### config.mk
export PLATFORM = asap7
export DESIGN_NAME = keypad_scan_encoder
export DESIGN_NICKNAME = d
export VERILOG_FILES = /design/src/rtl/keypad_pkg.sv /design/src/rtl/keypad_scan_encoder_sync2.sv /design/src/rtl/keypad_scan_encoder.sv
export SDC_FILE = /design/constraint.sdc
export NUM_CORES = 1
export LEC_CHECK = 0
export BUFFER_PORTS_ARGS = -buffer_cell BUFx2_ASAP7_75t_R
export CAP_MARGIN = 20
export CORE_MARGIN = 1
export CORE_UTILIZATION = 54
export CORNER = WC
export DETAILED_ROUTE_END_ITERATION = 6
export GPL_ROUTABILITY_DRIVEN = 0
export PLACE_DENSITY = 0.71
export SLEW_MARGIN = 10
export SYNTH_ARGS = -nofsm -noshare
export SYNTH_HDL_FRONTEND = slang
export SYNTH_HIERARCHICAL = 1
export SYNTH_MINIMUM_KEEP_SIZE = 0
export SYNTH_SLANG_ARGS = --single-unit
export TNS_END_PERCENT = 20
### constraint.sdc
# times in ps, capacitances in fF
create_clock -name clk -period 870 [get_ports clk]
set_input_delay 43.5 -clock clk [delete_from_list [all_inputs] [get_ports clk]]
set_output_delay 43.5 -clock clk [all_outputs]
set_load 2 [all_outputs]
### src/rtl/keypad_pkg.sv
// Shared keypad definitions: key codes, scan FSM state encoding and the matrix map.
// Imported by the scan encoder and by the calculator mode FSM that consumes key_in.
package keypad_pkg;

  typedef logic [3:0] key_code_t;

  localparam key_code_t KEY_ADD   = 4'd10;
  localparam key_code_t KEY_SUB   = 4'd11;
  localparam key_code_t KEY_MUL   = 4'd12;
  localparam key_code_t KEY_ENTER = 4'd13;
  localparam key_code_t KEY_STAR  = 4'd14;
  localparam key_code_t KEY_HASH  = 4'd15;

  localparam logic [1:0] ST_SCAN     = 2'd0;
  localparam logic [1:0] ST_DEBOUNCE = 2'd1;
  localparam logic [1:0] ST_HELD     = 2'd2;

  // Physical layout: r0: 1 2 3 + | r1: 4 5 6 - | r2: 7 8 9 * | r3: *-key 0 # enter
  function automatic key_code_t keymap(input logic [1:0] row, input logic [1:0] col);
    key_code_t code;
    code = '0;
    case ({row, col})
      4'b00_00: code = 4'd1;
      4'b00_01: code = 4'd2;
      4'b00_10: code = 4'd3;
      4'b00_11: code = KEY_ADD;
      4'b01_00: code = 4'd4;
      4'b01_01: code = 4'd5;
      4'b01_10: code = 4'd6;
      4'b01_11: code = KEY_SUB;
      4'b10_00: code = 4'd7;
      4'b10_01: code = 4'd8;
      4'b10_10: code = 4'd9;
      4'b10_11: code = KEY_MUL;
      4'b11_00: code = KEY_STAR;
      4'b11_01: code = 4'd0;
      4'b11_10: code = KEY_HASH;
      4'b11_11: code = KEY_ENTER;
      default:  code = '0;
    endcase
    return code;
  endfunction

  // Lowest-index active-low row wins when several rows are pulled down together.
  function automatic logic [1:0] low_row_index(input logic [3:0] rows);
    logic [1:0] idx;
    idx = 2'd0;
    if      (!rows[0]) idx = 2'd0;
    else if (!rows[1]) idx = 2'd1;
    else if (!rows[2]) idx = 2'd2;
    else if (!rows[3]) idx = 2'd3;
    return idx;
  endfunction

  function automatic logic [1:0] col_index(input logic [3:0] cols);
    logic [1:0] idx;
    idx = 2'd0;
    case (cols)
      4'b1110: idx = 2'd0;
      4'b1101: idx = 2'd1;
      4'b1011: idx = 2'd2;
      4'b0111: idx = 2'd3;
      default: idx = 2'd0;
    endcase
    return idx;
  endfunction

endpackage

### src/rtl/keypad_scan_encoder_sync2.sv
// Two-flop synchronizer for the asynchronous keypad row inputs.
// Resets to all-ones so an idle (pulled-up) keypad is assumed until real samples arrive.
module sync2 #(
  parameter int unsigned WIDTH = 4
) (
  input  logic             clk,
  input  logic             rst_n,
  input  logic [WIDTH-1:0] d,
  output logic [WIDTH-1:0] q
);

  logic [WIDTH-1:0] meta;

  always_ff @(posedge clk or negedge rst_n) begin
    if (!rst_n) begin
      meta <= '1;
      q    <= '1;
    end else begin
      meta <= d;
      q    <= meta;
    end
  end

endmodule

### src/rtl/keypad_scan_encoder.sv
// 4x4 matrix keypad scanner: column rotation, press/release debounce and key encoding.
// Produces key_in/key_valid/key_down for the calculator mode FSM.
module keypad_scan_encoder
  import keypad_pkg::*;
#(
  parameter int unsigned SCAN_DIV     = 50000,
  parameter int unsigned DEBOUNCE_CNT = 10
) (
  input  logic       clk,
  input  logic       rst_n,
  input  logic [3:0] row_n,
  output logic [3:0] col_n,
  output logic [3:0] key_in,
  output logic       key_valid,
  output logic       key_down
);

  localparam int unsigned SW = $clog2(SCAN_DIV);
  localparam int unsigned DW = $clog2(DEBOUNCE_CNT + 1);
  localparam logic [SW-1:0] SLOT_LAST = SW'(SCAN_DIV - 1);
  localparam logic [DW-1:0] DEB_LIMIT = DW'(DEBOUNCE_CNT);

  logic [3:0]    rows_s;
  logic [SW-1:0] slot;
  logic [1:0]    state;
  logic [1:0]    cand_row;
  logic [1:0]    cand_col;
  logic [DW-1:0] deb_cnt;
  logic [DW-1:0] rel_cnt;

  logic          sample;
  logic          any_low;
  logic          cand_low;
  logic [DW-1:0] deb_next;
  logic [DW-1:0] rel_next;
  logic [3:0]    col_rot;
  logic [1:0]    hit_row;
  logic [1:0]    hit_col;

  sync2 #(.WIDTH(4)) u_sync (
    .clk   (clk),
    .rst_n (rst_n),
    .d     (row_n),
    .q     (rows_s)
  );

  // Counters saturate at the limit so a long hold never wraps back to an accept.
  always_comb begin
    sample   = (slot == SLOT_LAST);
    any_low  = (rows_s != 4'hF);
    cand_low = ~rows_s[cand_row];
    deb_next = (deb_cnt == DEB_LIMIT) ? deb_cnt : deb_cnt + 1'b1;
    rel_next = cand_low ? '0 : ((rel_cnt == DEB_LIMIT) ? rel_cnt : rel_cnt + 1'b1);
    col_rot  = {col_n[2:0], col_n[3]};
    hit_row  = low_row_index(rows_s);
    hit_col  = col_index(col_n);
  end

  always_ff @(posedge clk or negedge rst_n) begin
    if (!rst_n) begin
      slot      <= '0;
      state     <= ST_SCAN;
      col_n     <= 4'b1110;
      cand_row  <= '0;
      cand_col  <= '0;
      deb_cnt   <= '0;
      rel_cnt   <= '0;
      key_in    <= '0;
      key_valid <= 1'b0;
      key_down  <= 1'b0;
    end else begin
      slot      <= sample ? '0 : slot + 1'b1;
      key_valid <= 1'b0;
      if (sample) begin
        case (state)
          ST_SCAN: begin
            if (!any_low) begin
              col_n <= col_rot;
            end else begin
              cand_row <= hit_row;
              cand_col <= hit_col;
              deb_cnt  <= DW'(1);
              rel_cnt  <= '0;
              if (DEBOUNCE_CNT == 1) begin
                key_in    <= keymap(hit_row, hit_col);
                key_valid <= 1'b1;
                key_down  <= 1'b1;
                state     <= ST_HELD;
              end else begin
                state <= ST_DEBOUNCE;
              end
            end
          end
          ST_DEBOUNCE: begin
            if (cand_low) begin
              deb_cnt <= deb_next;
              if (deb_next == DEB_LIMIT) begin
                key_in    <= keymap(cand_row, cand_col);
                key_valid <= 1'b1;
                key_down  <= 1'b1;
                rel_cnt   <= '0;
                state     <= ST_HELD;
              end
            end else begin
              col_n <= col_rot;
              state <= ST_SCAN;
            end
          end
          ST_HELD: begin
            rel_cnt <= rel_next;
            if (rel_next == DEB_LIMIT) begin
              key_down <= 1'b0;
              col_n    <= col_rot;
              state    <= ST_SCAN;
            end
          end
          default: state <= ST_SCAN;
        endcase
      end
    end
  end

endmodule

==> flow_summary.json, run 1 <==
{
  "fin_setup_tns_ps": 0,
  "critPathLaunchType": "register",
  "yosysSeqAreaShare_pct": 48.0,
  "htreeDepth": 2,
  "wl_per_cell_um": 1.52,
  "root_buffer": "BUFx2",
  "cts_tree": "built",
  "finalNetCount": 341,
  "drcViolationCount": 0,
  "stdcell_count": 396,
  "outcome": "finished, final reports clean",
  "clock_path_buffers": 2,
  "hold_buffers": 14,
  "place_inst": 372,
  "area_growth_pct": 15.2,
  "overflow": 0,
  "portBuffers": 15,
  "fill_cells": 362,
  "vdd_drop_max_uv": 511,
  "grt_max_degree": 27,
  "worst_slew_pin_slew_ps": 182,
  "drive_gt1_share_pct": 28.9,
  "coreArea_um2": 67.4,
  "drt_pass1_iterations": 3,
  "final_util_pct": 64.8,
  "netlist_instances": 263,
  "postCtsSetupRepairBufs": 0,
  "fmax_mhz": 1870,
  "drt_wl_total_um": 601,
  "grt_pass1_vias": 2255,
  "finClkSkew_ps": 9.31,
  "hold_class": "input pin to asynchronous set/reset pin",
  "yosysUniqueCellTypes": 27,
  "slew_viol_final": 0,
  "die_area_um2": 108,
  "finalCritPeriodShare_pct": 61.6,
  "clk_pin_slew_worst_paths_ps": 63,
  "ant_nets": 0,
  "clock-sinks": 48,
  "post_cts_resized": 0,
  "final_cell_area_um2": 43.6,
  "viasPerCell": 6.35,
  "clk_latency_ps": 85,
  "yosysWarnings": 33,
  "placementRows": 30,
  "rsz0062_at_grt": "no",
  "p_per_area_mw_per_mm2": 1390,
  "path_class": "register to register",
  "dp_hpwl_um": 448,
  "dpl-instance-area_um2": 41.8,
  "grt_pass1_wl_um": 1010,
  "gr-usage-all-layers_pct": 7.10,
  "start_util_pct": 56.2,
  "hold_viol_final": 0,
  "p_leak_uw": 0.470,
  "io_pins": 16,
  "synth-seq-cells": 48,
  "slew_headroom_pct": 43.0,
  "cp_max_fo": 9,
  "synth.avg_cell_area_um2": 0.144,
  "end_kind": "register",
  "vias": 2513,
  "setup_violations": 0,
  "drt_iter0_drc": 55,
  "diodes": 0,
  "final_cell_mix": "48 x DFFASRHQNx1, 48 x TIEHIx1, 39 x BUFx2, 37 x INVx1, 18 x OA21x2",
  "die_w_um": 10.4,
  "min_period_ps": 536,
  "worstPathRequired_ps": 927,
  "arrival_ps": 593,
  "cap_violations": 0,
  "synth_area_um2": 37.9,
  "numCtsBuffers": 5,
  "fp.dieH_um": 10.4
}
-- worst max-delay path: stages (launching register included) --
cell and delay [ps]:
DFFASRHQNx1 130, OR4x1 102, OR4x1 105, OR4x1 100, AND2x2 49, AOI21x1 18
-- per-stage QoR --
step / hold WS, ps / total power [µW] / setup WS, ps
detailed placement: 50.4 / 36.3 / 349
global placement: 50.2 / 36.3 / 356
finish: 25.8 / 60.8 / 334
global route: 19.6 / 62.9 / 323
CTS: 0.482 / 61.0 / 339
floorplan: 0.658 / 34.9 / 387
-- path summary, 6_finish.rpt --
check                                    startpoint                  endpoint  slack [ps]  cells after the start
hold reg to reg            u_sync/meta[1]$_DFF_PN1_     u_sync/q[1]$_DFF_PN1_          66                      1
setup / recovery                  slot[0]$_DFF_PN0_     key_in[1]$_DFFE_PN0P_         334                      5
setup reg to reg                  slot[0]$_DFF_PN0_     key_in[1]$_DFFE_PN0P_         334                      5
min in group clk                           row_n[3]  u_sync/meta[3]$_DFF_PN1_          26                      4
hold / removal                                rst_n  u_sync/meta[1]$_DFF_PN1_          26                      4
max in group asynchronous                     rst_n      col_n[3]$_DFFE_PN1P_         650                      5
-- kinds of logic after synthesis --
group	Yosys count	share of synthesized area [%]
compound gates	56	16.4
simple gates	85	20.9
xor+xnor	14	5.97
other cells	2	0.231
flops	48	48.0
buf+inv	58	8.51
-- per-layer routing --
| metal | wire (µm) | track usage, % | vias to the layer above |
|---|---|---|---|
| M1 | - | - | 971 |
| M4 | 35 | 1.82 | 11 |
| M7 | 0 | 0 | - |
| M6 | 0 | 0 | 0 |
| M5 | 12 | 1.97 | 0 |
| M3 | 314 | 14.4 | 102 |
| M2 | 240 | 16.4 | 1429 |
-- registers in the layout, summed over array words and instances (netlist names), 4 cells and up --
register     count
u_sync/meta      4
rel_cnt          4
u_sync/q         4
deb_cnt          4
col_n            4
key_in           4
slot            16
-- layout make-up --
cell class	instances	area, µm²	share of cell area, %
Tap cell	60	1.75	4.01
Multi-Input combinational cell	155	16.4	37.5
Sequential cell	48	18.2	41.7
Inverter	45	2.20	5.05
Tie cell	48	2.10	4.81
Clock buffer	8	0.685	1.57
Timing Repair Buffer	32	2.33	5.35
-- cells in the mapped netlist --
cell type	count	area (µm²)
NOR2x1	8	0.700
OAI21x1	9	1.05
OA211x2	5	0.583
OR4x1	17	1.74
OA31x2	2	0.437
AND3x1	9	0.787
BUFx2	8	0.583
OR3x1	12	1.05
XNOR2x2	9	1.44
XOR2x2	4	0.642
AOI22x1	1	0.146
XNOR2x1	1	0.175
NAND2x1	17	1.49
AND2x2	9	0.787
AOI21x1	5	0.583
INVx3	8	0.583
AND5x1	1	0.117
AO21x1	13	1.14
AND4x1	7	0.714
TIEHIx1	2	0.0875
DFFASRHQNx1	48	18.2
OAI22x1	3	0.437
BUFx3	5	0.437
OA21x2	18	1.84
OR5x1	3	0.350
INVx1	37	1.62
OR2x2	2	0.175
-- report_power, final --
group / internal, µW / switching [µW] / total (µW) / leakage (µW)
logic: 1.42 / 3.15 / 4.93 / 0.364
registers: 30.9 / 0.321 / 31.3 / 0.0957
clock network: 9.36 / 15.2 / 24.6 / 0.00990
total: 41.7 / 18.7 / 60.8 / 0.470
(Power assumes the default switching activity.)
==> run 2, diff against run 1 <==
==> constraint.sdc (replaced) <==
# times in ps, capacitances in fF
create_clock -name clk -period 510 [get_ports clk]
set_input_delay 25.5 -clock clk [delete_from_list [all_inputs] [get_ports clk]]
set_output_delay 25.5 -clock clk [all_outputs]
set_load 2 [all_outputs]
==> flow_summary.json, run 2 (same netlist as run 1, synthesis figures left out) <==
{
  "hold_class": "input pin to asynchronous set/reset pin",
  "drt_iter0_drc": 48,
  "cp_max_fo": 5,
  "numCtsBuffers": 5,
  "worstPathRequired_ps": 570,
  "io_pins": 16,
  "area_growth_pct": 18.2,
  "power_switching_uw": 32.4,
  "p_per_area_mw_per_mm2": 2340,
  "setup_violations": 0,
  "coreArea_um2": 67.4,
  "clk_pin_slew_worst_paths_ps": 61,
  "start_util_pct": 56.2,
  "p_leak_uw": 0.496,
  "critPathLaunchType": "register",
  "root_buffer": "BUFx2",
  "fmax_mhz": 2050,
  "worst_slew_pin_slew_ps": 131,
  "clock-sinks": 48,
  "largest_reg_flops": 16,
  "rsz0062_at_grt": "no",
  "portBuffers": 15,
  "holdWs_ps": 8.77,
  "clk_latency_ps": 84,
  "largest-register": "slot",
  "min_period_ps": 488,
  "grt_pass1_wl_um": 1040,
  "slew_headroom_pct": 59.1,
  "diodes": 0,
  "postCtsSetupRepairBufs": 0,
  "p_int_uw": 71.8,
  "die_area_um2": 108,
  "fin_setup_tns_ps": 0,
  "swShare_pct": 30.9,
  "placementRows": 30,
  "ant_nets": 0,
  "clockPowerShare_pct": 41.0,
  "path_class": "register to register",
  "cts_tree": "built",
  "layout_commonest_cell": "BUFx2",
  "cap_violations": 0,
  "grt_max_degree": 27,
  "die_w_um": 10.4,
  "vdd_drop_max_uv": 1050,
  "overflow": 0,
  "finalCritPeriodShare_pct": 95.8,
  "arrival_ps": 548,
  "drive_gt1_share_pct": 31.9,
  "drt_pass1_iterations": 3,
  "fp.dieH_um": 10.4,
  "finClkSkew_ps": 9.79,
  "vias": 2557,
  "drcViolationCount": 0,
  "end_kind": "register",
  "outcome": "finished, final reports clean",
  "fill_cells": 364,
  "wl_per_cell_um": 1.48,
  "viasPerCell": 6.22,
  "comb_power_share_pct": 8.0,
  "drt_wl_total_um": 609,
  "finalNetCount": 356,
  "hold_viol_final": 0,
  "clock_path_buffers": 2,
  "reg2regPathDepth": 6,
  "htreeDepth": 2,
  "grt_pass1_vias": 2303,
  "gr-usage-all-layers_pct": 7.30,
  "dp_hpwl_um": 452,
  "seq_power_share_pct": 51.0,
  "final_cell_mix": "52 x BUFx2, 48 x DFFASRHQNx1, 48 x TIEHIx1, 37 x INVx1, 18 x OA21x2",
  "slew_viol_final": 0
}
## run 2: cell count changes in the layout (fill, tap and decap cells not counted)
| cell | before | now |
|---|---|---|
| BUFx10 | 0 | 1 |
| BUFx2 | 39 | 52 |
| BUFx3 | 0 | 1 |
| BUFx8 | 1 | 0 |
| INVx3 | 8 | 9 |
## run 2: timing repair
action / 4_1_cts / 5_1_grt
hold endpoints to repair: 26 / 0
resized for setup: 0 / 0
hold buffers: 16 / 0
## run 2: worst max-delay path: stages (launching register included)
cell	delay [ps]
DFFASRHQNx1	128
OR5x1	85
OR4x1	74
OR3x1	65
OR3x1	60
XNOR2x1	20
AND2x2	31
## run 2: through the flow
stage	power [µW]	worst slack [ps]	cells	cell area [µm²]	utilization, %
finish	105	21.7	411	44.8	66.5
global route	109	10.1	411	44.8	66.5
CTS	106	22.9	411	44.8	66.5
detailed placement	61.8	32.6	387	42.9	63.7
global placement	61.8	38.1	387	42.9	63.7
floorplan	59.1	26.7	309	39.9	-
## run 2: path summary, 6_finish.rpt
path                                                from                        to  slack [ps]
min in group clk                                row_n[1]  u_sync/meta[1]$_DFF_PN1_          10
worst min register to register  u_sync/meta[3]$_DFF_PN1_     u_sync/q[3]$_DFF_PN1_          73
worst min-delay path                               rst_n  u_sync/meta[2]$_DFF_PN1_           9
worst max-delay path                   slot[7]$_DFF_PN0_        slot[15]$_DFF_PN0_          22
worst max register to register         slot[7]$_DFF_PN0_        slot[15]$_DFF_PN0_          22
max in group asynchronous                          rst_n      col_n[3]$_DFFE_PN1P_         344
## run 2: cell type report
cell class	count	area [µm²]	share of cell area, %
Inverter	45	2.20	4.92
Timing Repair Buffer	47	3.44	7.68
Multi-Input combinational cell	155	16.4	36.6
Sequential cell	48	18.2	40.6
Clock buffer	7	0.642	1.43
Tie cell	48	2.10	4.69
Clock inverter	1	0.0729	0.163
Tap cell	60	1.75	3.91
## run 2: power by group through the flow
stage	Sequential, µW	Clock [µW]	Combinational [µW]
after floorplan	55.2	0	3.99
after global placement	55.2	0	6.59
after detailed placement	55.2	0	6.66
after CTS	53.4	44.0	8.27
after global routing	53.4	46.3	8.96
final	53.4	42.9	8.36
## run 2: metal layers
| metal | global-route usage (%) | vias up | wire [µm] |
|---|---|---|---|
| M3 | 15.3 | 109 | 315 |
| M2 | 16.5 | 1439 | 244 |
| M5 | 1.62 | 0 | 8 |
| M4 | 2.05 | 9 | 40 |
| M6 | 0 | 0 | 0 |
| M7 | 0 | - | 0 |
| M1 | - | 1000 | - |
==> run 3, diff against run 2 <==
--- a/config.mk
+++ b/config.mk
@@ -8,11 +8,11 @@
 export BUFFER_PORTS_ARGS = -buffer_cell BUFx2_ASAP7_75t_R
 export CAP_MARGIN = 20
 export CORE_MARGIN = 1
-export CORE_UTILIZATION = 54
+export CORE_UTILIZATION = 31
 export CORNER = WC
 export DETAILED_ROUTE_END_ITERATION = 6
 export GPL_ROUTABILITY_DRIVEN = 0
-export PLACE_DENSITY = 0.71
+export PLACE_DENSITY = 0.45
 export SLEW_MARGIN = 10
 export SYNTH_ARGS = -nofsm -noshare
 export SYNTH_HDL_FRONTEND = slang
==> constraint.sdc (replaced) <==
# times in ps, capacitances in fF
create_clock -name clk -period 570 [get_ports clk]
set_input_delay 28.5 -clock clk [delete_from_list [all_inputs] [get_ports clk]]
set_output_delay 28.5 -clock clk [all_outputs]
set_load 2 [all_outputs]
==> flow_summary.json, run 3 (same netlist as run 1, synthesis figures left out) <==
{
  "die_area_um2": 170,
  "finClkSkew_ps": 6.96,
  "multi_input_area_um2": 16.4,
  "slowest_stage": "DFFASRHQNx1",
  "start_util_pct": 31.8,
  "area_growth_pct": 18.4,
  "final_cell_mix": "48 x DFFASRHQNx1, 48 x TIEHIx1, 38 x BUFx2, 37 x INVx1, 18 x OA21x2",
  "ant_nets": 0,
  "largest_reg_flops": 16,
  "fin_setup_tns_ps": 0,
  "numCtsBuffers": 5,
  "largest-register": "slot",
  "vdd_drop_max_uv": 1160,
  "clk_pin_slew_worst_paths_ps": 43,
  "p_int_uw": 68.5,
  "hold_viol_final": 0,
  "grt_max_degree": 32,
  "grt_pass1_wl_um": 1090,
  "placementRows": 40,
  "drt_iter0_drc": 49,
  "dpl-instance-area_um2": 42.9,
  "die_w_um": 13.1,
  "htreeDepth": 2,
  "io_pins": 16,
  "diodes": 0,
  "rsz0062_at_grt": "no",
  "regArea_um2": 18.2,
  "gr-usage-all-layers_pct": 5.02,
  "outcome": "finished, final reports clean",
  "wl_per_cell_um": 1.54,
  "wl_m2_um": 289,
  "grt_pass1_vias": 2283,
  "hold_class": "input pin to register",
  "cts_tree": "built",
  "portBuffers": 15,
  "setup_violations": 0,
  "viasPerCell": 5.84,
  "worst_slew_pin_slew_ps": 158,
  "m4WireLength_um": 38,
  "final_util_pct": 37.7,
  "crit_chain": "OR4x1, OR4x1, OR3x1, OR3x1, XNOR2x1, AND2x2",
  "min_period_ps": 508,
  "finalCritPeriodShare_pct": 89.1,
  "drt_pass1_iterations": 3,
  "swShare_pct": 30.4,
  "clock-sinks": 48,
  "p_leak_uw": 0.486,
  "path_class": "register to register",
  "postCtsSetupRepairBufs": 0,
  "vias": 2466,
  "drt_wl_total_um": 651,
  "cp_max_fo": 9,
  "final_cell_area_um2": 44.8,
  "end_kind": "register",
  "overflow": 0,
  "coreArea_um2": 119,
  "fp.dieH_um": 13.1,
  "p_per_area_mw_per_mm2": 2210,
  "worstPathRequired_ps": 628,
  "drive_gt1_share_pct": 30.1,
  "arrival_ps": 566,
  "dr_wl_m3_um": 310,
  "root_buffer": "BUFx4",
  "fill_cells": 588,
  "cap_violations": 0,
  "clk_latency_ps": 85,
  "power_switching_uw": 30.2,
  "critPathLaunchType": "register",
  "clock_path_buffers": 2,
  "comb_power_share_pct": 7.4,
  "drcViolationCount": 0,
  "fmax_mhz": 1970,
  "slew_headroom_pct": 50.7,
  "seq_power_share_pct": 48.3,
  "finalNetCount": 347,
  "dp_hpwl_um": 476,
  "slew_viol_final": 0,
  "holdWs_ps": 15.2,
  "critPathMaxStageDelay_ps": 119,
  "clockPowerShare_pct": 44.4
}
==> run 3: changes by cell type in the layout (fill, tap and decap cells not counted), sizes merged <==
| cell | before | now |
|---|---|---|
| BUF | 54 | 45 |
==> run 3: critical path, delay by kind of cell (launching register included) <==
| family | cells | cell delay, ps |
|---|---|---|
| XOR/XNOR | 1 | 20 |
| flip-flops | 1 | 119 |
| AND/OR/NAND/NOR | 5 | 341 |
==> run 3: worst paths after layout <==
kind	slack, ps	cells past startpoint	end	from
worst max-delay path	62	6	slot[15]$_DFF_PN0_	slot[1]$_DFF_PN0_
worst min-delay path	15	4	u_sync/meta[1]$_DFF_PN1_	row_n[1]
min in group asynchronous	22	4	col_n[0]$_DFFE_PN0P_	rst_n
worst min register to register	74	1	u_sync/q[2]$_DFF_PN1_	u_sync/meta[2]$_DFF_PN1_
worst max register to register	62	6	slot[15]$_DFF_PN0_	slot[1]$_DFF_PN0_
max in group asynchronous	451	4	u_sync/q[2]$_DFF_PN1_	rst_n
==> run 3: what timing repair did <==
| item | CTS | global route |
|---|---|---|
| hold buffers | 15 | 0 |
| resized for setup | 0 | 0 |
| endpoints found under the hold margin | 21 | 0 |
==> run 3: cell type report <==
type	count	area share [%]
flip-flops and latches	48	40.6
inverters	45	4.91
well taps	80	5.20
tie cells	48	4.68
repair buffers	38	6.21
clock buffers	7	1.69
multi-input cells	155	36.5
clock inverters	1	0.195
==> run 3: power by group through the flow <==
stage	logic [µW]	registers, µW	clock network, µW
2_1_floorplan	3.61	49.4	0
3_3_place_gp	5.96	49.4	0
3_5_place_dp	5.96	49.4	0
4_1_cts	7.28	47.8	45.7
5_1_grt	7.91	47.8	48.1
6_report	7.29	47.8	44.0
==> run 3: per-layer routing <==
metal,track usage [%],vias to the layer above,part of all wire [%]
M1,-,983,-
M2,11.8,1390,44
M3,9.72,81,48
M4,1.60,12,5.8
M5,1.52,0,2.0
M6,0,0,0
M7,0,-,0
==> run 3: through the flow <==
step | worst slack (ps) | power, µW | cells
floorplan | 86.7 | 53.0 | 309
global placement | 74.2 | 55.3 | 399
detailed placement | 67.5 | 55.3 | 399
CTS | 61.5 | 101 | 422
global route | 48.3 | 104 | 422
finish | 61.9 | 99.1 | 422
